Note: the PDK is modified. The flow below ran on ASAP7 with modified .lib files, in which the cells' delays, pin capacitances and power were randomly rescaled. The results are therefore not those of the original ASAP7. The other PDK files (.lef, .gds, wire RC) are unchanged.

==> config.mk <==
export PLATFORM = asap7
export DESIGN_NAME = regfile_wb_arbiter
export DESIGN_NICKNAME = d
export VERILOG_FILES = /design/src/rtl/regfile_wb_arbiter.sv
export SDC_FILE = /design/constraint.sdc
export NUM_CORES = 1
export LEC_CHECK = 0
export BC_NLDM_LIB_FILES = /design/modified/asap7sc7p5t_AO_RVT_FF_nldm_211120.lib /design/modified/asap7sc7p5t_INVBUF_RVT_FF_nldm_220122.lib /design/modified/asap7sc7p5t_OA_RVT_FF_nldm_211120.lib /design/modified/asap7sc7p5t_SIMPLE_RVT_FF_nldm_211120.lib /design/modified/asap7sc7p5t_SEQ_RVT_FF_nldm_220123.lib
export BUFFER_PORTS_ARGS = -buffer_cell BUFx2_ASAP7_75t_R
export CORE_ASPECT_RATIO = 0.6
export CORE_MARGIN = 1
export CORE_UTILIZATION = 31
export CORNER = BC
export DETAILED_ROUTE_END_ITERATION = 10
export HOLD_SLACK_MARGIN = 3.0
export MAX_ROUTING_LAYER = M5
export PLACE_DENSITY = 0.61
export SKIP_CTS_REPAIR_TIMING = 1
export SYNTH_ARGS = -nofsm -noshare
export SYNTH_HDL_FRONTEND = slang
export SYNTH_SLANG_ARGS = --single-unit
==> constraint.sdc <==
# times in ps, capacitances in fF
create_clock -name clk -period 635 [get_ports clk]
set_clock_uncertainty 10 [all_clocks]
set_input_delay 63.5 -clock clk [delete_from_list [all_inputs] [get_ports clk]]
set_output_delay 63.5 -clock clk [all_outputs]
set_load 0.5 [all_outputs]
==> src/rtl/regfile_wb_arbiter.sv <==
// regfile_wb_arbiter
// Writeback arbiter for the register file write port, with a busy scoreboard.
// Two requesters (A = ALU result, B = load data) share the single write port
// using a round-robin tie break. The port is driven from registers, so a
// transfer on edge N shows up on rf_we/rf_rd/rf_data from edge N for exactly
// one cycle. The scoreboard tracks issued-but-unwritten destinations so that
// decode can stall on RS/RT hazards.
//
// Ports:
//   clk, rst_n               clock, asynchronous active-low reset
//   a_valid/a_addr/a_data    requester A write request
//   a_ready                  A granted this cycle (combinational)
//   b_valid/b_addr/b_data    requester B write request
//   b_ready                  B granted this cycle (combinational)
//   hold                     suppresses all grants while high
//   iss_valid/iss_rd         decode issues a write to iss_rd (marks it busy)
//   q_rs/q_rt                hazard query registers
//   haz_rs/haz_rt            busy state of q_rs/q_rt (combinational)
//   busy_vec                 scoreboard contents, bit 0 always 0
//   rf_we/rf_rd/rf_data      register file write port (registered)
module regfile_wb_arbiter #(
    parameter int AW = 5,
    parameter int DW = 32
) (
    input  logic                 clk,
    input  logic                 rst_n,
    input  logic                 a_valid,
    input  logic [AW-1:0]        a_addr,
    input  logic [DW-1:0]        a_data,
    output logic                 a_ready,
    input  logic                 b_valid,
    input  logic [AW-1:0]        b_addr,
    input  logic [DW-1:0]        b_data,
    output logic                 b_ready,
    input  logic                 hold,
    input  logic                 iss_valid,
    input  logic [AW-1:0]        iss_rd,
    input  logic [AW-1:0]        q_rs,
    input  logic [AW-1:0]        q_rt,
    output logic                 haz_rs,
    output logic                 haz_rt,
    output logic [(1<<AW)-1:0]   busy_vec,
    output logic                 rf_we,
    output logic [AW-1:0]        rf_rd,
    output logic [DW-1:0]        rf_data
);

    localparam int NREG = 1 << AW;

    // 1 = A was granted most recently. Resets to "B last" so A wins the
    // first tie.
    logic            last_a_reg;
    logic            a_xfer;
    logic            b_xfer;
    logic            xfer;
    logic [AW-1:0]   xfer_addr;
    logic [DW-1:0]   xfer_data;
    logic [NREG-1:1] busy_reg;

    // Grants are gated by rst_n so that asserting reset drops a pending
    // grant immediately, not just at the next edge.
    assign a_ready = rst_n & ~hold & a_valid & (~b_valid | ~last_a_reg);
    assign b_ready = rst_n & ~hold & b_valid & (~a_valid |  last_a_reg);

    assign a_xfer    = a_valid & a_ready;
    assign b_xfer    = b_valid & b_ready;
    assign xfer      = a_xfer | b_xfer;
    assign xfer_addr = a_xfer ? a_addr : b_addr;
    assign xfer_data = a_xfer ? a_data : b_data;

    always_ff @(posedge clk or negedge rst_n) begin
        if (!rst_n) begin
            rf_we      <= 1'b0;
            rf_rd      <= '0;
            rf_data    <= '0;
            last_a_reg <= 1'b0;
        end else if (xfer) begin
            // Writes to register 0 are acknowledged but never enabled.
            rf_we      <= (xfer_addr != '0);
            rf_rd      <= xfer_addr;
            rf_data    <= xfer_data;
            last_a_reg <= a_xfer;
        end else begin
            rf_we      <= 1'b0;
        end
    end

    // One scoreboard bit per register 1..NREG-1; register 0 is never busy.
    // A same-edge issue beats a completing write to the same register,
    // because the issue represents a newer outstanding write.
    generate
        for (genvar gi = 1; gi < NREG; gi++) begin : g_busy
            logic set_bit;
            logic clr_bit;
            assign set_bit = iss_valid & (iss_rd == AW'(gi));
            assign clr_bit = xfer & (xfer_addr == AW'(gi));

            always_ff @(posedge clk or negedge rst_n) begin
                if (!rst_n) begin
                    busy_reg[gi] <= 1'b0;
                end else if (set_bit) begin
                    busy_reg[gi] <= 1'b1;
                end else if (clr_bit) begin
                    busy_reg[gi] <= 1'b0;
                end
            end
        end
    endgenerate

    assign busy_vec = {busy_reg, 1'b0};

    // Plain read of the current scoreboard; no bypass of same-cycle
    // issue/clear. Bit 0 is constant 0, so queries of register 0 never hit.
    assign haz_rs = busy_vec[q_rs];
    assign haz_rt = busy_vec[q_rt];

endmodule

==> asap7_excerpts/config.mk <==
# Some lines of asap7/config.mk
# A value set with ?= is a default, which the design's own settings replace.
export DONT_USE_CELLS          = *x1p*_ASAP7* *xp*_ASAP7*
export DONT_USE_CELLS          += SDF* ICG*
export PLACE_DENSITY ?= 0.60
export MIN_ROUTING_LAYER       ?= M2
export MIN_CLK_ROUTING_LAYER   ?= M4
export MAX_ROUTING_LAYER       ?= M7
==> asap7_excerpts/tech.lef <==
# Some lines of asap7/lef/asap7_tech_1x_201209.lef
LAYER M1
  TYPE ROUTING ;
  DIRECTION VERTICAL ;
  PITCH 0.036 ;
  WIDTH 0.018 ;
END M1
LAYER M2
  TYPE ROUTING ;
  DIRECTION HORIZONTAL ;
  WIDTH 0.018 ;
  PITCH 0.045 0.036 ;
END M2
LAYER M3
  TYPE ROUTING ;
  DIRECTION VERTICAL ;
  PITCH 0.036 ;
  WIDTH 0.018 ;
END M3
LAYER M4
  TYPE ROUTING ;
  DIRECTION HORIZONTAL ;
  PITCH 0.048 ;
  WIDTH 0.024 ;
END M4
LAYER M5
  TYPE ROUTING ;
  DIRECTION VERTICAL ;
  PITCH 0.048 ;
  WIDTH 0.024 ;
END M5
LAYER M6
  TYPE ROUTING ;
  DIRECTION HORIZONTAL ;
  PITCH 0.064 ;
  WIDTH 0.032 ;
END M6
LAYER M7
  TYPE ROUTING ;
  DIRECTION VERTICAL ;
  PITCH 0.064 ;
  WIDTH 0.032 ;
  TYPE ROUTING ;
  DIRECTION VERTICAL ;
END M7
# Some lines of asap7/lef/asap7sc7p5t_28_R_1x_220121a.lef
SITE asap7sc7p5t
  CLASS CORE ;
  SIZE 0.054 BY 0.270 ;
END asap7sc7p5t
==> asap7_excerpts/setRC.tcl <==
# Some lines of asap7/setRC.tcl
# Resistance in kohm and capacitance in fF, per um of wire. Final timing uses extracted values instead.
set_layer_rc -layer M2 -resistance 4.62311E-02 -capacitance 1.84542E-01
set_layer_rc -layer M3 -resistance 3.63251E-02 -capacitance 1.53955E-01
set_layer_rc -layer M4 -resistance 2.03083E-02 -capacitance 1.89434E-01
set_layer_rc -layer M5 -resistance 1.93005E-02 -capacitance 1.71593E-01
set_layer_rc -layer M6 -resistance 1.18619E-02 -capacitance 1.76146E-01
set_layer_rc -layer M7 -resistance 1.25311E-02 -capacitance 1.47030E-01
set_wire_rc -signal -resistance 3.23151E-02 -capacitance 1.73323E-01
set_wire_rc -clock -resistance 5.13971E-02 -capacitance 1.44549E-01
==> asap7_excerpts/modified/cells.lib <==
/* modified .lib: these are not the original PDK's values */
/* Excerpt of the modified library that the flow read. It holds, for a selection of cell families,
   the type with the most instances after synthesis (run 1). It also covers part of the worst setup
   path after synthesis (run 1). Delay tables are given for some arcs of that path, cut to the rows
   and columns near its slews and loads. Where several tables fit an arc's edges, the slowest sets
   its delay; tables that set no delay on this path are left out. The other tables are samples, cut
   to their first index points. All files have the units and conditions of the first. Everything
   else is left out. */
/* /design/modified/asap7sc7p5t_AO_RVT_FF_nldm_211120.lib (modified) */
library (asap7sc7p5t_AO_RVT_FF_nldm_211120) {
  delay_model : table_lookup;
  capacitive_load_unit (1,ff);
  leakage_power_unit : "1pW";
  time_unit : "1ps";
  voltage_unit : "1V";
  input_threshold_pct_fall : 50;
  input_threshold_pct_rise : 50;
  nom_voltage : 0.77;
  output_threshold_pct_fall : 50;
  output_threshold_pct_rise : 50;
  slew_lower_threshold_pct_fall : 10;
  slew_lower_threshold_pct_rise : 10;
  slew_upper_threshold_pct_fall : 90;
  slew_upper_threshold_pct_rise : 90;
  lu_table_template (delay_template_7x7_x1) {
    variable_1 : input_net_transition;
    variable_2 : total_output_net_capacitance;
  }
  power_lut_template (power_template_7x7_x1) {
    variable_1 : input_transition_time;
    variable_2 : total_output_net_capacitance;
  }
  cell (AO21x1_ASAP7_75t_R) {
    area : 0.08748;
    leakage_power () {
      value : 120.562;
    }
    pin (Y) {
      direction : output;
      function : "(A1 * A2) + (B)";
      max_capacitance : 46.08;
      internal_power () {
        related_pin : "B";
        when : "(!A1 * !A2)";
        rise_power (power_template_7x7_x1) {
          index_1 ("5, 10");
          index_2 ("0.72, 1.44, 2.88");
          values ( \
            "0.0946679, 0.0991215, 0.102984", \
            "0.0901223, 0.093787, 0.0977846" \
          );
        }
      }
    }
    pin (A1) {
      direction : input;
      capacitance : 0.76261;
    }
    pin (A2) {
      direction : input;
      capacitance : 0.780033;
    }
    pin (B) {
      direction : input;
      capacitance : 0.780389;
    }
  }
  cell (AO222x2_ASAP7_75t_R) {
    area : 0.17496;
    pin (Y) {
      direction : output;
      function : "(A1 * A2) + (B1 * B2) + (C1 * C2)";
      max_capacitance : 92.16;
      timing () {
        related_pin : "A2";
        timing_sense : positive_unate;
        timing_type : combinational;
        when : "(A1 * B1 * !B2 * C1 * !C2)";
        cell_fall (delay_template_7x7_x1) {
          index_1 ("5, 10, 20");
          index_2 ("1.44, 2.88");
          values ( \
            "32.8216, 36.1179", \
            "33.9512, 37.2562", \
            "35.8855, 39.1806" \
          );
        }
      }
    }
    pin (A1) {
      direction : input;
      capacitance : 0.752771;
    }
    pin (A2) {
      direction : input;
      capacitance : 0.710786;
    }
    pin (B1) {
      direction : input;
      capacitance : 0.748053;
    }
    pin (B2) {
      direction : input;
      capacitance : 0.690966;
    }
    pin (C1) {
      direction : input;
      capacitance : 0.802406;
    }
    pin (C2) {
      direction : input;
      capacitance : 0.749504;
    }
  }
}
/* /design/modified/asap7sc7p5t_INVBUF_RVT_FF_nldm_220122.lib (modified) */
library (asap7sc7p5t_INVBUF_RVT_FF_nldm_211120) {
  lu_table_template (delay_template_7x7_x1) {
    variable_1 : input_net_transition;
    variable_2 : total_output_net_capacitance;
  }
  cell (BUFx2_ASAP7_75t_R) {
    area : 0.0729;
    leakage_power () {
      value : 141.775;
    }
    pin (Y) {
      direction : output;
      function : "A";
      max_capacitance : 92.16;
    }
    pin (A) {
      direction : input;
      capacitance : 0.628976;
    }
  }
  cell (BUFx3_ASAP7_75t_R) {
    area : 0.08748;
    pin (Y) {
      direction : output;
      function : "A";
      max_capacitance : 92.16;
      timing () {
        related_pin : "A";
        timing_sense : positive_unate;
        timing_type : combinational;
        cell_rise (delay_template_7x7_x1) {
          index_1 ("10, 20, 40, 80");
          index_2 ("11.52, 23.04, 46.08");
          values ( \
            "27.1064, 39.2415, 63.3015", \
            "30.277, 42.4162, 66.4943", \
            "34.7119, 46.7973, 70.8883", \
            "40.4099, 52.5678, 76.6644" \
          );
        }
      }
    }
    pin (A) {
      direction : input;
      capacitance : 0.755929;
    }
  }
  cell (INVx1_ASAP7_75t_R) {
    area : 0.04374;
    leakage_power () {
      value : 58.7092;
    }
    pin (Y) {
      direction : output;
      function : "!A";
      max_capacitance : 46.08;
      timing () {
        related_pin : "A";
        timing_sense : negative_unate;
        timing_type : combinational;
        cell_rise (delay_template_7x7_x1) {
          index_1 ("5, 10");
          index_2 ("0.72, 1.44");
          values ( \
            "6.641, 9.16615", \
            "8.53086, 11.3164" \
          );
        }
      }
    }
    pin (A) {
      direction : input;
      capacitance : 1.04609;
    }
  }
}
/* /design/modified/asap7sc7p5t_OA_RVT_FF_nldm_211120.lib (modified) */
library (asap7sc7p5t_OA_RVT_FF_nldm_211120) {
  lu_table_template (delay_template_7x7_x1) {
    variable_1 : input_net_transition;
    variable_2 : total_output_net_capacitance;
  }
  power_lut_template (power_template_7x7_x1) {
    variable_1 : input_transition_time;
    variable_2 : total_output_net_capacitance;
  }
  cell (OA21x2_ASAP7_75t_R) {
    area : 0.10206;
    leakage_power () {
      value : 169.302;
    }
    pin (Y) {
      direction : output;
      function : "(A1 * B) + (A2 * B)";
      max_capacitance : 92.16;
      timing () {
        related_pin : "A1";
        timing_sense : positive_unate;
        timing_type : combinational;
        cell_rise (delay_template_7x7_x1) {
          index_1 ("5, 10");
          index_2 ("1.44, 2.88");
          values ( \
            "26.0372, 30.2499", \
            "28.4701, 32.6839" \
          );
        }
      }
      internal_power () {
        related_pin : "B";
        when : "(!A1 * A2)";
        rise_power (power_template_7x7_x1) {
          index_1 ("5, 10, 20");
          index_2 ("1.44, 2.88, 5.76");
          values ( \
            "0.194568, 0.203572, 0.213606", \
            "0.189281, 0.197688, 0.208255", \
            "0.185019, 0.191035, 0.19474" \
          );
        }
      }
    }
    pin (A1) {
      direction : input;
      capacitance : 0.77913;
    }
    pin (A2) {
      direction : input;
      capacitance : 0.817097;
    }
    pin (B) {
      direction : input;
      capacitance : 0.801764;
    }
  }
}
/* /design/modified/asap7sc7p5t_SIMPLE_RVT_FF_nldm_211120.lib (modified) */
library (asap7sc7p5t_SIMPLE_RVT_FF_nldm_250407) {
  lu_table_template (delay_template_7x7) {
    variable_1 : input_net_transition;
    variable_2 : total_output_net_capacitance;
  }
  cell (AND3x1_ASAP7_75t_R) {
    area : 0.08748;
    cell_leakage_power : 145.73;
    leakage_power () {
      value : 145.73;
    }
    pin (Y) {
      direction : output;
      function : "(A * B * C)";
      max_capacitance : 46.08;
    }
    pin (A) {
      direction : input;
      capacitance : 0.960383;
    }
    pin (B) {
      direction : input;
      capacitance : 0.900297;
    }
    pin (C) {
      direction : input;
      capacitance : 0.948763;
    }
  }
  cell (AND4x1_ASAP7_75t_R) {
    area : 0.10206;
    pin (Y) {
      direction : output;
      function : "(A * B * C * D)";
      max_capacitance : 46.08;
      timing () {
        related_pin : "A";
        timing_sense : positive_unate;
        timing_type : combinational;
        cell_fall (delay_template_7x7) {
          index_1 ("5, 10, 20");
          index_2 ("0.72, 1.44, 2.88");
          values ( \
            "16.1889, 19.1758, 24.6207", \
            "18.7439, 21.7331, 27.1925", \
            "22.6192, 25.7222, 31.2636" \
          );
        }
      }
    }
    pin (A) {
      direction : input;
      capacitance : 0.966657;
    }
    pin (B) {
      direction : input;
      capacitance : 0.902373;
    }
    pin (C) {
      direction : input;
      capacitance : 0.899803;
    }
    pin (D) {
      direction : input;
      capacitance : 0.926182;
    }
  }
  cell (NAND2x1_ASAP7_75t_R) {
    area : 0.08748;
    cell_leakage_power : 113.185;
    leakage_power () {
      value : 113.185;
    }
    pin (Y) {
      direction : output;
      function : "(!A) + (!B)";
      max_capacitance : 46.08;
      timing () {
        related_pin : "A";
        timing_sense : negative_unate;
        timing_type : combinational;
        cell_rise (delay_template_7x7) {
          index_1 ("5, 10");
          index_2 ("0.72, 1.44, 2.88");
          values ( \
            "11.1671, 14.0504, 19.655", \
            "13.5273, 16.4278, 22.0706" \
          );
        }
      }
    }
    pin (A) {
      direction : input;
      capacitance : 1.4782;
    }
    pin (B) {
      direction : input;
      capacitance : 1.48035;
    }
  }
  cell (NOR2x1_ASAP7_75t_R) {
    area : 0.08748;
    cell_leakage_power : 100.462;
    leakage_power () {
      value : 100.462;
    }
    pin (Y) {
      direction : output;
      function : "(!A * !B)";
      max_capacitance : 46.08;
      timing () {
        related_pin : "B";
        timing_sense : negative_unate;
        timing_type : combinational;
        cell_fall (delay_template_7x7) {
          index_1 ("10, 20, 40, 80");
          index_2 ("0.72, 1.44");
          values ( \
            "7.66124, 9.79811", \
            "9.51511, 12.3406", \
            "12.0055, 15.6783", \
            "15.3, 20.1322" \
          );
        }
      }
    }
    pin (A) {
      direction : input;
      capacitance : 1.35091;
    }
    pin (B) {
      direction : input;
      capacitance : 1.3692;
    }
  }
  cell (OR3x1_ASAP7_75t_R) {
    area : 0.08748;
    cell_leakage_power : 103.386;
    leakage_power () {
      value : 103.386;
    }
    pin (Y) {
      direction : output;
      function : "(A) + (B) + (C)";
      max_capacitance : 46.08;
    }
    pin (A) {
      direction : input;
      capacitance : 0.928247;
    }
    pin (B) {
      direction : input;
      capacitance : 0.870726;
    }
    pin (C) {
      direction : input;
      capacitance : 0.917701;
    }
  }
  cell (OR4x1_ASAP7_75t_R) {
    area : 0.10206;
    pin (Y) {
      direction : output;
      function : "(A) + (B) + (C) + (D)";
      max_capacitance : 46.08;
      timing () {
        related_pin : "C";
        timing_sense : positive_unate;
        timing_type : combinational;
        cell_fall (delay_template_7x7) {
          index_1 ("10, 20, 40");
          index_2 ("0.72, 1.44");
          values ( \
            "39.8928, 44.3112", \
            "42.614, 47.0268", \
            "47.1958, 51.7754" \
          );
        }
      }
    }
    pin (A) {
      direction : input;
      capacitance : 0.932841;
    }
    pin (B) {
      direction : input;
      capacitance : 0.871376;
    }
    pin (C) {
      direction : input;
      capacitance : 0.869514;
    }
    pin (D) {
      direction : input;
      capacitance : 0.895229;
    }
  }
  cell (TIEHIx1_ASAP7_75t_R) {
    area : 0.04374;
    cell_leakage_power : 1.83347;
    leakage_power () {
      value : 1.83347;
    }
    pin (H) {
      direction : output;
      function : "1";
    }
  }
}
/* /design/modified/asap7sc7p5t_SEQ_RVT_FF_nldm_220123.lib (modified) */
library (asap7sc7p5t_SEQ_RVT_FF_nldm_220123) {
  lu_table_template (delay_template_7x7) {
    variable_1 : input_net_transition;
    variable_2 : total_output_net_capacitance;
  }
  power_lut_template (passive_power_template_7x1) {
    variable_1 : input_transition_time;
  }
  cell (DFFASRHQNx1_ASAP7_75t_R) {
    area : 0.37908;
    leakage_power () {
      value : 366.088;
    }
    pin (QN) {
      direction : output;
      function : "IQN";
      max_capacitance : 46.08;
      timing () {
        related_pin : "CLK";
        timing_sense : non_unate;
        timing_type : rising_edge;
        cell_rise (delay_template_7x7) {
          index_1 ("5, 10");
          index_2 ("0.72, 1.44");
          values ( \
            "53.1992, 58.2852", \
            "55.381, 60.4814" \
          );
        }
      }
    }
    pin (CLK) {
      direction : input;
      capacitance : 0.72957;
      internal_power () {
        when : "(!D * !RESETN * !SETN * !QN)";
        rise_power (passive_power_template_7x1) {
          index_1 ("5, 10");
          values ( \
            "0.398055, 0.392295" \
          );
        }
      }
    }
    pin (D) {
      direction : input;
      capacitance : 0.903972;
    }
    pin (RESETN) {
      direction : input;
      capacitance : 1.16422;
    }
    pin (SETN) {
      direction : input;
      capacitance : 1.68847;
    }
    ff (IQN,IQNN) {
      clear : "!SETN";
      clocked_on : "CLK";
      next_state : "!D";
      preset : "!RESETN";
    }
  }
}
Results with the modified .lib:
[The excerpt's cells in the synthesized netlist (run 1)]
Cells by type
  AO21x1: count 99, total area 8.661 sq um
  INVx1: count 98, total area 4.287 sq um
  DFFASRHQNx1: count 70, total area 26.536 sq um
  OA21x2: count 44, total area 4.491 sq um
  BUFx2: count 44, total area 3.208 sq um
  OR3x1: count 40, total area 3.499 sq um
  NOR2x1: count 22, total area 1.925 sq um
  NAND2x1: count 18, total area 1.575 sq um
  OR4x1: count 11, total area 1.123 sq um
  AND3x1: count 10, total area 0.875 sq um
  AO222x2: count 6, total area 1.050 sq um
  AND4x1: count 5, total area 0.510 sq um
  BUFx3: count 5, total area 0.437 sq um
  TIEHIx1: count 1, total area 0.044 sq um
  other types (16): count 112, total area 13.589 sq um
  all cells: count 585, total area 71.806 sq um

[Worst setup path after synthesis (run 1), arc by arc]
OpenSTA, ideal clock, no wires.
Start of the path
  path kind: input to output
  arrival at the input port: 63.5 ps
Arcs
  BUFx2: timing arc A -> Y, transitions rise -> rise, input slew 0.0 ps, output load 10.23 fF, arc delay 28.0 ps
  BUFx3: timing arc A -> Y, transitions rise -> rise, input slew 39.0 ps, output load 12.73 fF, arc delay 35.8 ps
  NOR2x1: timing arc B -> Y, transitions rise -> fall, input slew 34.1 ps, output load 0.78 fF, arc delay 11.6 ps
  AO21x1: timing arc B -> Y, transitions fall -> fall, input slew 17.3 ps, output load 0.71 fF, arc delay 18.5 ps
  AO222x2: timing arc A2 -> Y, transitions fall -> fall, input slew 7.9 ps, output load 0.87 fF, arc delay 32.2 ps
  OR4x1: timing arc C -> Y, transitions fall -> fall, input slew 10.3 ps, output load 0.97 fF, arc delay 41.5 ps
  AND4x1: timing arc A -> Y, transitions fall -> fall, input slew 17.3 ps, output load 0.50 fF, arc delay 20.6 ps
End of the path
  arrival: 251.6 ps
  required time: 561.5 ps
  slack: 309.9 ps

Results with the modified .lib:
==> impl_summary.md, run 1 <==
Logic synthesis
The count of yosys warnings during synthesis is 1. For this run, asynchronously set or reset flops after synthesis account for 100%. The netlist uses 30 different library cells. The area fraction of the dominant cell type after synthesis is a little under two fifths. The mean instance size in the synthesized netlist is about 0.12 um^2. The summed instance area of the synthesized netlist is between 70 and 80 um^2.

Of all cell types, the one taking the most synthesized area is DFFASRHQNx1_ASAP7_75t_R. The number of standard cells after synthesis is 585. Among all flip-flop cells after synthesis, the most frequent one is DFFASRHQNx1_ASAP7_75t_R. In this run, synthesis produced a sequential element count of 70. Of the synthesized area, sequential elements account for between 30% and 40%. Ranked by total cell area, the synthesized netlist is headed by DFFASRHQNx1_ASAP7_75t_R, AO21x1_ASAP7_75t_R, OA21x2_ASAP7_75t_R, INVx1_ASAP7_75t_R, AO22x1_ASAP7_75t_R.

CTS
The deepest level of the CTS H-tree is 3. The tree is rooted in a BUFx4_ASAP7_75t_R. Counting along the longest clock path gives a buffer depth of 2.

The worst-skew pair later-pin latency is just over 60 ps. Clock-pin slew was measured on the worst setup and hold paths at 29 ps. The number of buffers inserted during clock tree synthesis is 9.

The tree built by TritonCTS fans out to 70 sinks. The clock tree from TritonCTS is built.

Layout
The total number of nets in the final design is ~880. Across the whole layout, storage elements account for between 20 and 30 um^2. The multi-input combinational cell area is ~37 um^2. The top cell types in the final layout, fill and taps aside, are BUFx2_ASAP7_75t_R, AO21x1_ASAP7_75t_R, INVx1_ASAP7_75t_R. The number of antenna diodes in the final layout is 0. Leaving out fill and tap cells, the most frequent cell in the layout is BUFx2_ASAP7_75t_R. The final instance area is ~88 um^2. Counting flops per register, the top entry is rf_data. The share of the core filled with cells is between 30 and 40%. The register with the most flip-flops in the layout has 32 of them. The number of filler instances in the final layout is roughly 1300. The number of standard cells in the layout, taps in and fillers out is 879. The fraction of layout cells with a size suffix above 1 is 34.7%. The area growth from synthesis to layout is 23.0%.

Setup path
The worst setup path is launched from an input port. The setup slack of the worst register-to-register path is roughly 250 ps. At the worst endpoint, the required time is approximately 560 ps. On the critical path the largest part of the delay comes from simple AND/OR/NAND/NOR gates. The slowest library cell on the worst path is AND3x2_ASAP7_75t_R. In this run the worst setup path begins at rst_n. Traced cell by cell, the critical path runs through BUFx2, BUFx3, AND3x2, NAND2x2, INVx1, BUFx2. The type of destination of the critical path is an output port. The largest fanout on the critical path is 35.

The arrival time of the worst setup path is 360 ps. In this run the critical register-to-register path is launched from last_a_reg$_DFFE_PN0P_. The critical path contains buffers and inverters numbering 4 combined. The highest cell delay on the worst timing path is between 100 and 150 ps.

The most numerous cell on the critical path is BUFx2_ASAP7_75t_R. The class of the most critical setup path is input port to output port.

Placement
The number of placed instances, taps included, is roughly 860. The number of I/O port buffers is about 170. The global placer's final weighted congestion is ~0.64. Summed over all nets, the half-perimeter wirelength after detailed placement is around 1700 um. The placed instance area is about 86 um^2.

Global route
The maximum number of pins on one net before global-route repair is 43. The number of global-route vias before repair is 5760. In the global route stage, overall resource usage came out at between 10% and 20%. The first global-routing pass estimated roughly 3300 um of wire.

Global routing finished with a remaining overflow of 0. The M2 layer usage reported by global route is 24.4%. The most congested layer reported by global routing is M2. For this run, global-route usage on M4 was measured as roughly 3.4%. The global-route track usage on M3 is between 10% and 20%.

Die
The overall die area is ~300 um^2. The area inside the core boundary is between 200 and 250 um^2. The y dimension of the die is 13.8 um. The starting utilization of the core area is around a third. roughly 170 I/O pins were placed. The horizontal die dimension is between 20 and 25 um. The number of rows created at floorplan is 43.

Route
Wires add up to 2200 um. The via total after detailed routing is 6615. In this run, the number of DRC markers left after iteration 0 of detailed routing was roughly 200.

The iteration count of the initial detailed-routing pass is 4. For this block, wires on M2 add up to 973 um. The average detailed-routed wire length per instance is about 2.5 um. Wire segments on M4 add up to ~280 um in the final route.

The average vias per placed instance is ~7.5. For this run, design rule violations remaining after detail routing come to 0. The count of nets left with antenna violations once routing finished came out at 0. Wire segments on M3 add up to approximately 850 um in the final route.

Power
The static leakage is around 70 nW. The power density relative to cell area is roughly 7400 nW/um^2. The maximum vdd drop is 2110 uV.

Timing
The final count of pins violating max slew was 0. The final period utilization is 68.2%. Hold is met by approximately 11 ps. The setup violation total in the final timing report is 0. Setup repair after global routing left no endpoint under its margin. The tightest slew margin relative to the limit is 28.7%. The worst path in the final design needs a cycle of 433 ps, including I/O delays and setup.

The sum of negative setup slack is 0 ps. The final number of hold-violating endpoints was 0. The actual transition at the worst max-transition pin is between 200 and 250 ps. Static timing analysis puts the maximum clock frequency at about 2300 MHz.

Status
The flow ran to the end, and the final reports show no timing, DRC or antenna violations.

Worst hold path
The kind of path behind the tightest hold check is input port to asynchronous set/reset pin.

Flow run
Max-cap violations in this run came to 0.
## Yosys cell counts (4+ instances only)
cell type	number
OR5x1_ASAP7_75t_R	12
AO211x2_ASAP7_75t_R	4
NAND2x1_ASAP7_75t_R	18
OA21x2_ASAP7_75t_R	44
AND4x1_ASAP7_75t_R	5
AND3x1_ASAP7_75t_R	10
INVx1_ASAP7_75t_R	98
AO21x1_ASAP7_75t_R	99
AO222x2_ASAP7_75t_R	6
AO22x1_ASAP7_75t_R	31
NOR2x1_ASAP7_75t_R	22
AO32x1_ASAP7_75t_R	31
BUFx2_ASAP7_75t_R	44
AND2x2_ASAP7_75t_R	8
DFFASRHQNx1_ASAP7_75t_R	70
BUFx3_ASAP7_75t_R	5
OR3x1_ASAP7_75t_R	40
OA211x2_ASAP7_75t_R	13
OR4x1_ASAP7_75t_R	11
## cell type report
cell class	count	share of cell area (%)
Clock buffer	11	1.80
Clock inverter	5	0.512
Inverter	99	4.92
Multi-Input combinational cell	364	42.0
Sequential cell	70	30.0
Tap cell	86	2.84
Tie cell	71	3.51
Timing Repair Buffer	173	14.4
## worst register-to-register path: cells and delay by family, from the launching register on
| family | cells | stage delay [ps] |
|---|---|---|
| flip-flops | 1 | 74 |
| buffers and inverters | 2 | 88 |
| AO/OA/AOI/OAI | 2 | 55 |
| AND/OR/NAND/NOR | 2 | 156 |
## through the flow
step / total power [mW] / worst slack, ps
finish: 0.651 / 202
global route: 0.672 / 195
CTS: 0.654 / 221
detailed placement: 0.493 / 164
global placement: 0.491 / 167
floorplan: 0.409 / 310
## logic make-up after synthesis
logic type      Yosys count  synth area share, %
compound gates          230                 34.3
buf+inv                 149                 11.3
flops                    70                 37.0
other cells               2                0.122
simple gates            134                 17.3
## worst paths after layout
| path | endpoint | cells past startpoint |
|---|---|---|
| setup / recovery | a_ready | 6 |
| hold / removal | busy_vec[7]$_DFFE_PN0P_ | 2 |
| setup reg to reg | rf_we$_DFF_PN0_ | 6 |
| hold reg to reg | last_a_reg$_DFFE_PN0P_ | 1 |
| max in group asynchronous | rf_rd[0]$_DFFE_PN0P_ | 3 |
| min in group clk | rf_data[18]$_DFFE_PN0P_ | 4 |
## power by group
part	switching (mW)	internal, mW	leakage [nW]
combinational	0.126	0.100	51.0
sequential	0.0287	0.232	16.2
clock	0.0910	0.0730	2.85
total	0.246	0.405	70.1
## layer usage
metal | up-vias | share of wire, %
M7 | - | 0
M6 | 0 | 0
M5 | 0 | 4.3
M4 | 110 | 13
M3 | 485 | 39
M2 | 3594 | 44
M1 | 2426 | -
No activity file was read; power rests on OpenSTA's default activity.
==> inputs of run 2 (changes only) <==
==> constraint.sdc (replaced) <==
# times in ps, capacitances in fF
create_clock -name clk -period 410 [get_ports clk]
set_clock_uncertainty 10 [all_clocks]
set_input_delay 41 -clock clk [delete_from_list [all_inputs] [get_ports clk]]
set_output_delay 41 -clock clk [all_outputs]
set_load 0.5 [all_outputs]
Results with the modified .lib:
==> run 2 against run 1 <==
Design area grew 1.6%. Via count grew 0.53%. Register-to-register slack lost 200 ps.
==> impl_summary.md, run 2 (synthesized netlist as in run 1, its figures left out) <==
Setup path
Tracing the worst setup path back leads to its startpoint at busy_vec[7]$_DFFE_PN0P_. Traced cell by cell, the critical path runs through NAND2x1, OA211x2, OA21x2, OR4x1, AND4x1, BUFx2. The critical path required time is approximately 360 ps.

For this run, the slowest stage of the critical path takes between 80 and 90 ps. Together, buffers and inverters on the worst path number 1. The worst register-to-register path begins at last_a_reg$_DFFE_PN0P_. The class of the most critical setup path is register to output port. The sort of element at the start of the critical path is a register.

The largest individual stage delay along the critical path comes from the cell DFFASRHQNx1_ASAP7_75t_R. The largest fanout on the critical path is 3. The kind of cell adding the most delay to the critical path is flip-flops.

The type of destination of the critical path is an output port. The arrival time of the worst setup path is 322 ps.

Status
The flow ran to the end, and the final reports show no timing, DRC or antenna violations.

Route
The residual DRC count is 0. In this run, the number of DRC markers left after iteration 0 of detailed routing was roughly 250. The iteration count of the initial detailed-routing pass is 5. The average vias per placed instance is roughly 7.5. Once detail routing completed, the nets flagged for antenna violations numbered 0.

The final routed wirelength across all metal layers is between 2000 and 2500 um. The via total after detailed routing is 6650. The average detailed-routed wire length per instance is 2.44 um.

Power
The static leakage is between 70 and 80 nW. IR analysis of the VDD net gives a maximum drop of approximately 3300 uV. The power density relative to cell area is roughly 11000 nW/um^2.

Layout
At the end of the flow, the number of nets in the layout was approximately 900. The register with the most flip-flops in the layout has 32 of them. The final instance area is 89.8 um^2. In the layout the commonest cells are BUFx2_ASAP7_75t_R, AO21x1_ASAP7_75t_R, INVx1_ASAP7_75t_R. Leaving out fill and tap cells, the most frequent cell in the layout is BUFx2_ASAP7_75t_R. The antenna diode count is 0. The register ranked first by flip-flop count is rf_data. From synthesis to final layout, the design area changed by 25.0%. The layout has between 1000 and 1500 filler cells. The post-route netlist has between 30% and 40% of its cells at a drive strength greater than 1.

Timing
The final number of hold-violating endpoints is 0. The setup violation total in the final timing report is 0. The final period utilization is 91.1%. The final count of pins violating max slew was 0. The maximum frequency from static timing analysis is 2680 MHz. The sum of negative setup slack is 0 ps. Setup repair after global routing left no endpoint under its margin. The actual transition at the worst max-transition pin is between 100 and 150 ps. The tightest slew margin relative to the limit is between 60% and 70%. Counting I/O delays and the setup requirement, the final critical path takes ~370 ps.

Die
For this design the top-level I/O count stands at 169. Measured along the y axis, the die boundary spans 13.8 um. The die covers 299 um^2.

Row generation in the floorplan step produced 43 rows. The area inside the core boundary is approximately 230 um^2. In this run the horizontal extent of the chip is 21.6 um. The starting utilization of the core area is 31.6%.

Placement
The placed instance area is 87.0 um^2. The global placer's final weighted congestion is about 0.66. In this run the tool buffered the top-level ports with roughly 170 buffer cells. The HPWL reported at the end of detailed placement is about 1700 um.

Worst hold path
The kind of path behind the tightest hold check is input port to register. The worst hold path begins at b_data[20].

CTS
The deepest level of the CTS H-tree is 3. The cell sitting at the root of the clock tree is a BUFx4_ASAP7_75t_R. TritonCTS built the clock tree.

The clock input transition at the sequential cells of the worst setup and hold paths is 29 ps. CTS saw 70 sinks. Clock tree synthesis inserted a total of 9 buffers. Counting along the longest clock path gives a buffer depth of 2. The worst-skew pair later-pin latency is approximately 60 ps.

Global route
The aggregate global routing overflow is 0. The number of global-route vias before repair is 5700. Entering global routing, the biggest net connects 53 pins. The first-pass GRT wire length is 3210 um. Global routing used 11.4% of the available tracks.

Flow run
The number of max-capacitance violations reported is 0.
[run 2: cell types whose count changed in the layout (fill, tap and decap cells not counted)]
cell / change
BUFx6f_ASAP7_75t_R: +3
INVx4_ASAP7_75t_R: -3
BUFx3_ASAP7_75t_R: +5
BUFx24_ASAP7_75t_R: +1
INVx2_ASAP7_75t_R: +1
BUFx2_ASAP7_75t_R: +4
[run 2: final timing paths]
| check | depth (start not counted) | slack (ps) | endpoint |
|---|---|---|---|
| setup / recovery | 6 | 37 | haz_rt |
| hold / removal | 4 | 6 | rf_data[20]$_DFFE_PN0P_ |
| setup reg to reg | 6 | 50 | rf_data[26]$_DFFE_PN0P_ |
| hold reg to reg | 1 | 53 | last_a_reg$_DFFE_PN0P_ |
| max in group asynchronous | 4 | 346 | rf_data[18]$_DFFE_PN0P_ |
| min in group asynchronous | 3 | 7 | busy_vec[4]$_DFFE_PN0P_ |
[run 2: stage by stage]
stage               hold WS [ps]  setup slack (ps)  power [mW]  utilization (%)  instances
floorplan                   6.66               114       0.633                -        654
CTS                        -16.2              33.4        1.03             39.3        885
detailed placement          54.2              59.4       0.762             38.2        869
finish                      6.14              36.7        1.03             39.4        890
global route                3.13              25.9        1.06             39.4        890
global placement            54.6              64.2       0.761             38.2        869
[run 2: power breakdown]
group	total [mW]	internal, mW	leakage [nW]	switching, mW
logic	0.351	0.156	52.7	0.195
clock network	0.277	0.145	3.41	0.131
registers	0.403	0.359	16.2	0.0435
[run 2: layout make-up]
type	instances	area, um^2	share of cell area (%)
Clock buffer	13	2.11	2.36
Clock inverter	3	0.248	0.276
Inverter	99	4.34	4.84
Multi-Input combinational cell	364	37.1	41.4
Sequential cell	70	26.5	29.6
Tap cell	86	2.51	2.79
Tie cell	71	3.11	3.46
Timing Repair Buffer	184	13.8	15.4
[run 2: worst reg2reg max path: cells and delay by family, from the launching register on]
| kind | cells | stage delay [ps] |
|---|---|---|
| simple gates | 2 | 123 |
| buf+inv | 2 | 92 |
| compound gates | 2 | 43 |
| flops | 1 | 74 |
[run 2: routing by layer]
layer / track usage [%] / vias up / wire length, um
M1: - / 2448 / -
M2: 23.7 / 3551 / 951
M7: - / - / 0
M5: 2.81 / 0 / 96
M4: 4.26 / 113 / 318
M3: 12.9 / 538 / 806
M6: - / 0 / 0
==> inputs of run 3 (changes only) <==
--- a/config.mk
+++ b/config.mk
@@ -12,6 +12,7 @@
 export CORE_UTILIZATION = 31
 export CORNER = BC
 export DETAILED_ROUTE_END_ITERATION = 10
+export GPL_TIMING_DRIVEN = 0
 export HOLD_SLACK_MARGIN = 3.0
 export MAX_ROUTING_LAYER = M5
 export PLACE_DENSITY = 0.61
Results with the modified .lib:
==> run 3 against run 2 <==
First-iteration DRC count shrank 36%. Power rose by 0.36%. Non-clock buffer count increased by 42. Sequential power barely moved. Hold slack worse by 0.44 ps. Flip-flop and latch count unchanged. Routed wire length rose by 4.7%.
==> impl_summary.md, run 3 (synthesized netlist as in run 1, its figures left out) <==
Route
The final layout contains routed wiring with a total length of 2280 um. The count of nets left with antenna violations once routing finished came out at 0. The detailed router finished its first iteration with approximately 160 violations. For this block, the via count after detailed routing is 6865.

The average detailed-routed wire length per instance is roughly 2.4 um. Dividing the detail-routed via count by the number of cells gives between 7 and 8. The residual DRC count is 0. The iteration count of the initial detailed-routing pass is 4.

Global route
The first global-routing pass estimated about 3300 um of wire. Global routing finished with a remaining overflow of 0. The number of global-route vias before repair was a little under 6000. The overall global routing resource usage is a little under an eighth. The maximum number of pins on one net before global-route repair is 36.

Timing
The sum of negative setup slack is 0 ps. Setup repair after global routing left no endpoint under its margin. The tightest slew margin relative to the limit is ~73%.

For the pin with the worst max-slew slack, the measured transition is between 80 and 90 ps. Hold is met by ~5.7 ps. The final period utilization is 92.0%.

The final number of hold-violating endpoints came to 0. For this run, the top clock speed supported by timing is approximately 2700 MHz. The final count of pins violating max slew is 0. The setup violation total in the final timing report is 0. The clock period could shrink to around 380 ps.

Status
The flow ran to the end, and the final reports show no timing, DRC or antenna violations.

Placement
Summing all placed instances gives a cell area of 89.4 um^2. In this run the tool buffered the top-level ports with 156 buffer cells. The HPWL reported at the end of detailed placement is around 1800 um. The count of placed standard cells including taps is 898. The global placer's final weighted congestion is roughly 0.65.

CTS
Counting every sink on the clock net gives 70. The master cell of the clock root buffer is BUFx4_ASAP7_75t_R. The clock tree from TritonCTS is built. CTS built an H-tree with a depth of 3. The number of buffers inserted during clock tree synthesis is 9. The clock input transition at the sequential cells of the worst setup and hold paths is 28 ps. The maximum buffer depth of the clock tree is 2. The worst-skew pair later-pin latency is 61 ps.

Layout
The final instance area is between 90 and 100 um^2. The area growth from synthesis to layout is 29.4%. The share of the core filled with cells is between 40% and 50%. The library cells used most frequently in the layout, excluding fill and tap cells, are BUFx2_ASAP7_75t_R, AO21x1_ASAP7_75t_R, INVx1_ASAP7_75t_R. The number of filler instances in the final layout is between 1000 and 1500. The number of antenna diodes in the final layout is 0. For this run, the number of standard cells in the final layout without fillers is just over 900. The total number of nets in the final design is 936.

Leaving out fill and tap cells, the most frequent cell in the layout is BUFx2_ASAP7_75t_R. Of the cells placed in the final design, the portion with a size suffix greater than 1 is between 30 and 40%. Counting flops per register, the top entry is rf_data.

The register with the most flip-flops in the layout has 32 of them.

Power
The static leakage is around 76 nW. Dividing total power by cell area gives a power density of 11100 nW/um^2. The maximum vdd drop is approximately 4200 uV.

Worst hold path
The number of instances on the worst hold path is 4. In this run the most critical hold path is launched from b_data[23]. The worst hold path terminates at rf_data[23]$_DFFE_PN0P_.

The kind of path behind the tightest hold check is input port to register.

Die
The floorplan step set the die height to roughly 14 um. The number of top-level pins is 169. The starting utilization of the core area is 31.6%.

The die covers 299 um^2. The area inside the core boundary is ~230 um^2. The number of rows created at floorplan is 43.

The horizontal die dimension is 21.6 um.

Setup path
The cell count of the worst reg-to-reg path is 7. Across all register-to-register paths, the minimum setup slack is 91 ps. The endpoint of the most critical register-to-register path is rf_data[28]$_DFFE_PN0P_.

The reg-to-reg startpoint is last_a_reg$_DFFE_PN0P_. The setup path with the least slack is of type register to output port. STA classifies the critical path startpoint as a register. The largest fanout on the critical path is 3. At the worst endpoint, the required time is roughly 360 ps. STA puts the critical path data arrival time at roughly 330 ps.

STA classifies the critical path endpoint as an output port.

Flow run
The number of max-capacitance violations reported is 0.
-- run 3: area by class of cell --
| cell class | instances | area, um^2 | area share, % |
|---|---|---|---|
| buffer | 50 | 3.79 | 4.08 |
| clock buffer | 11 | 1.79 | 1.93 |
| clock inverter | 5 | 0.423 | 0.455 |
| inverter | 99 | 4.34 | 4.68 |
| multi-input combinational | 364 | 37.0 | 39.9 |
| sequential | 70 | 26.5 | 28.6 |
| tap | 86 | 2.51 | 2.70 |
| tie | 71 | 3.11 | 3.34 |
| timing repair buffer | 176 | 13.3 | 14.4 |
-- run 3: worst max-delay path, stage by stage (launching register included) --
cell and delay [ps]:
DFFASRHQNx1_ASAP7_75t_R 82, NAND2x1_ASAP7_75t_R 13, OA211x2_ASAP7_75t_R 49, OA21x2_ASAP7_75t_R 32, OR4x1_ASAP7_75t_R 44, AND4x1_ASAP7_75t_R 28
BUFx2_ASAP7_75t_R 17
-- run 3: report_power, final --
group / internal [mW] / switching (mW)
Clock: 0.128 / 0.141
Sequential: 0.359 / 0.0431
Combinational: 0.164 / 0.199
Total: 0.651 / 0.383
-- run 3: metal layers --
layer / routed length [um] / GRT usage (%) / share of wire, %
M3: 861 / 13.4 / 38
M5: 97 / 2.74 / 4.3
M6: 0 / - / 0
M4: 298 / 4.44 / 13
M7: 0 / - / 0
M2: 1020 / 24.5 / 45
-- run 3: how the worst max path moves through the flow --
| stage | start | end | slack (ps) |
|---|---|---|---|
| after floorplan | last_a_reg$_DFFE_PN0P_ | rf_data[24]$_DFFE_PN0P_ | 114 |
| after global placement | rst_n | busy_vec[7]$_DFFE_PN0P_ | -112 |
| after detailed placement | rst_n | busy_vec[7]$_DFFE_PN0P_ | 36 |
| after CTS | busy_vec[7]$_DFFE_PN0P_ | haz_rt | 30 |
| after global routing | busy_vec[5]$_DFFE_PN0P_ | haz_rt | 22 |
| final | busy_vec[7]$_DFFE_PN0P_ | haz_rt | 33 |
-- run 3: per-stage QoR --
step | setup WS (ps) | power [mW]
3_5_place_dp | 36.1 | 0.772
6_report | 32.7 | 1.03
4_1_cts | 29.5 | 1.04
2_1_floorplan | 114 | 0.633
5_1_grt | 22.0 | 1.07
3_3_place_gp | -112 | 0.770
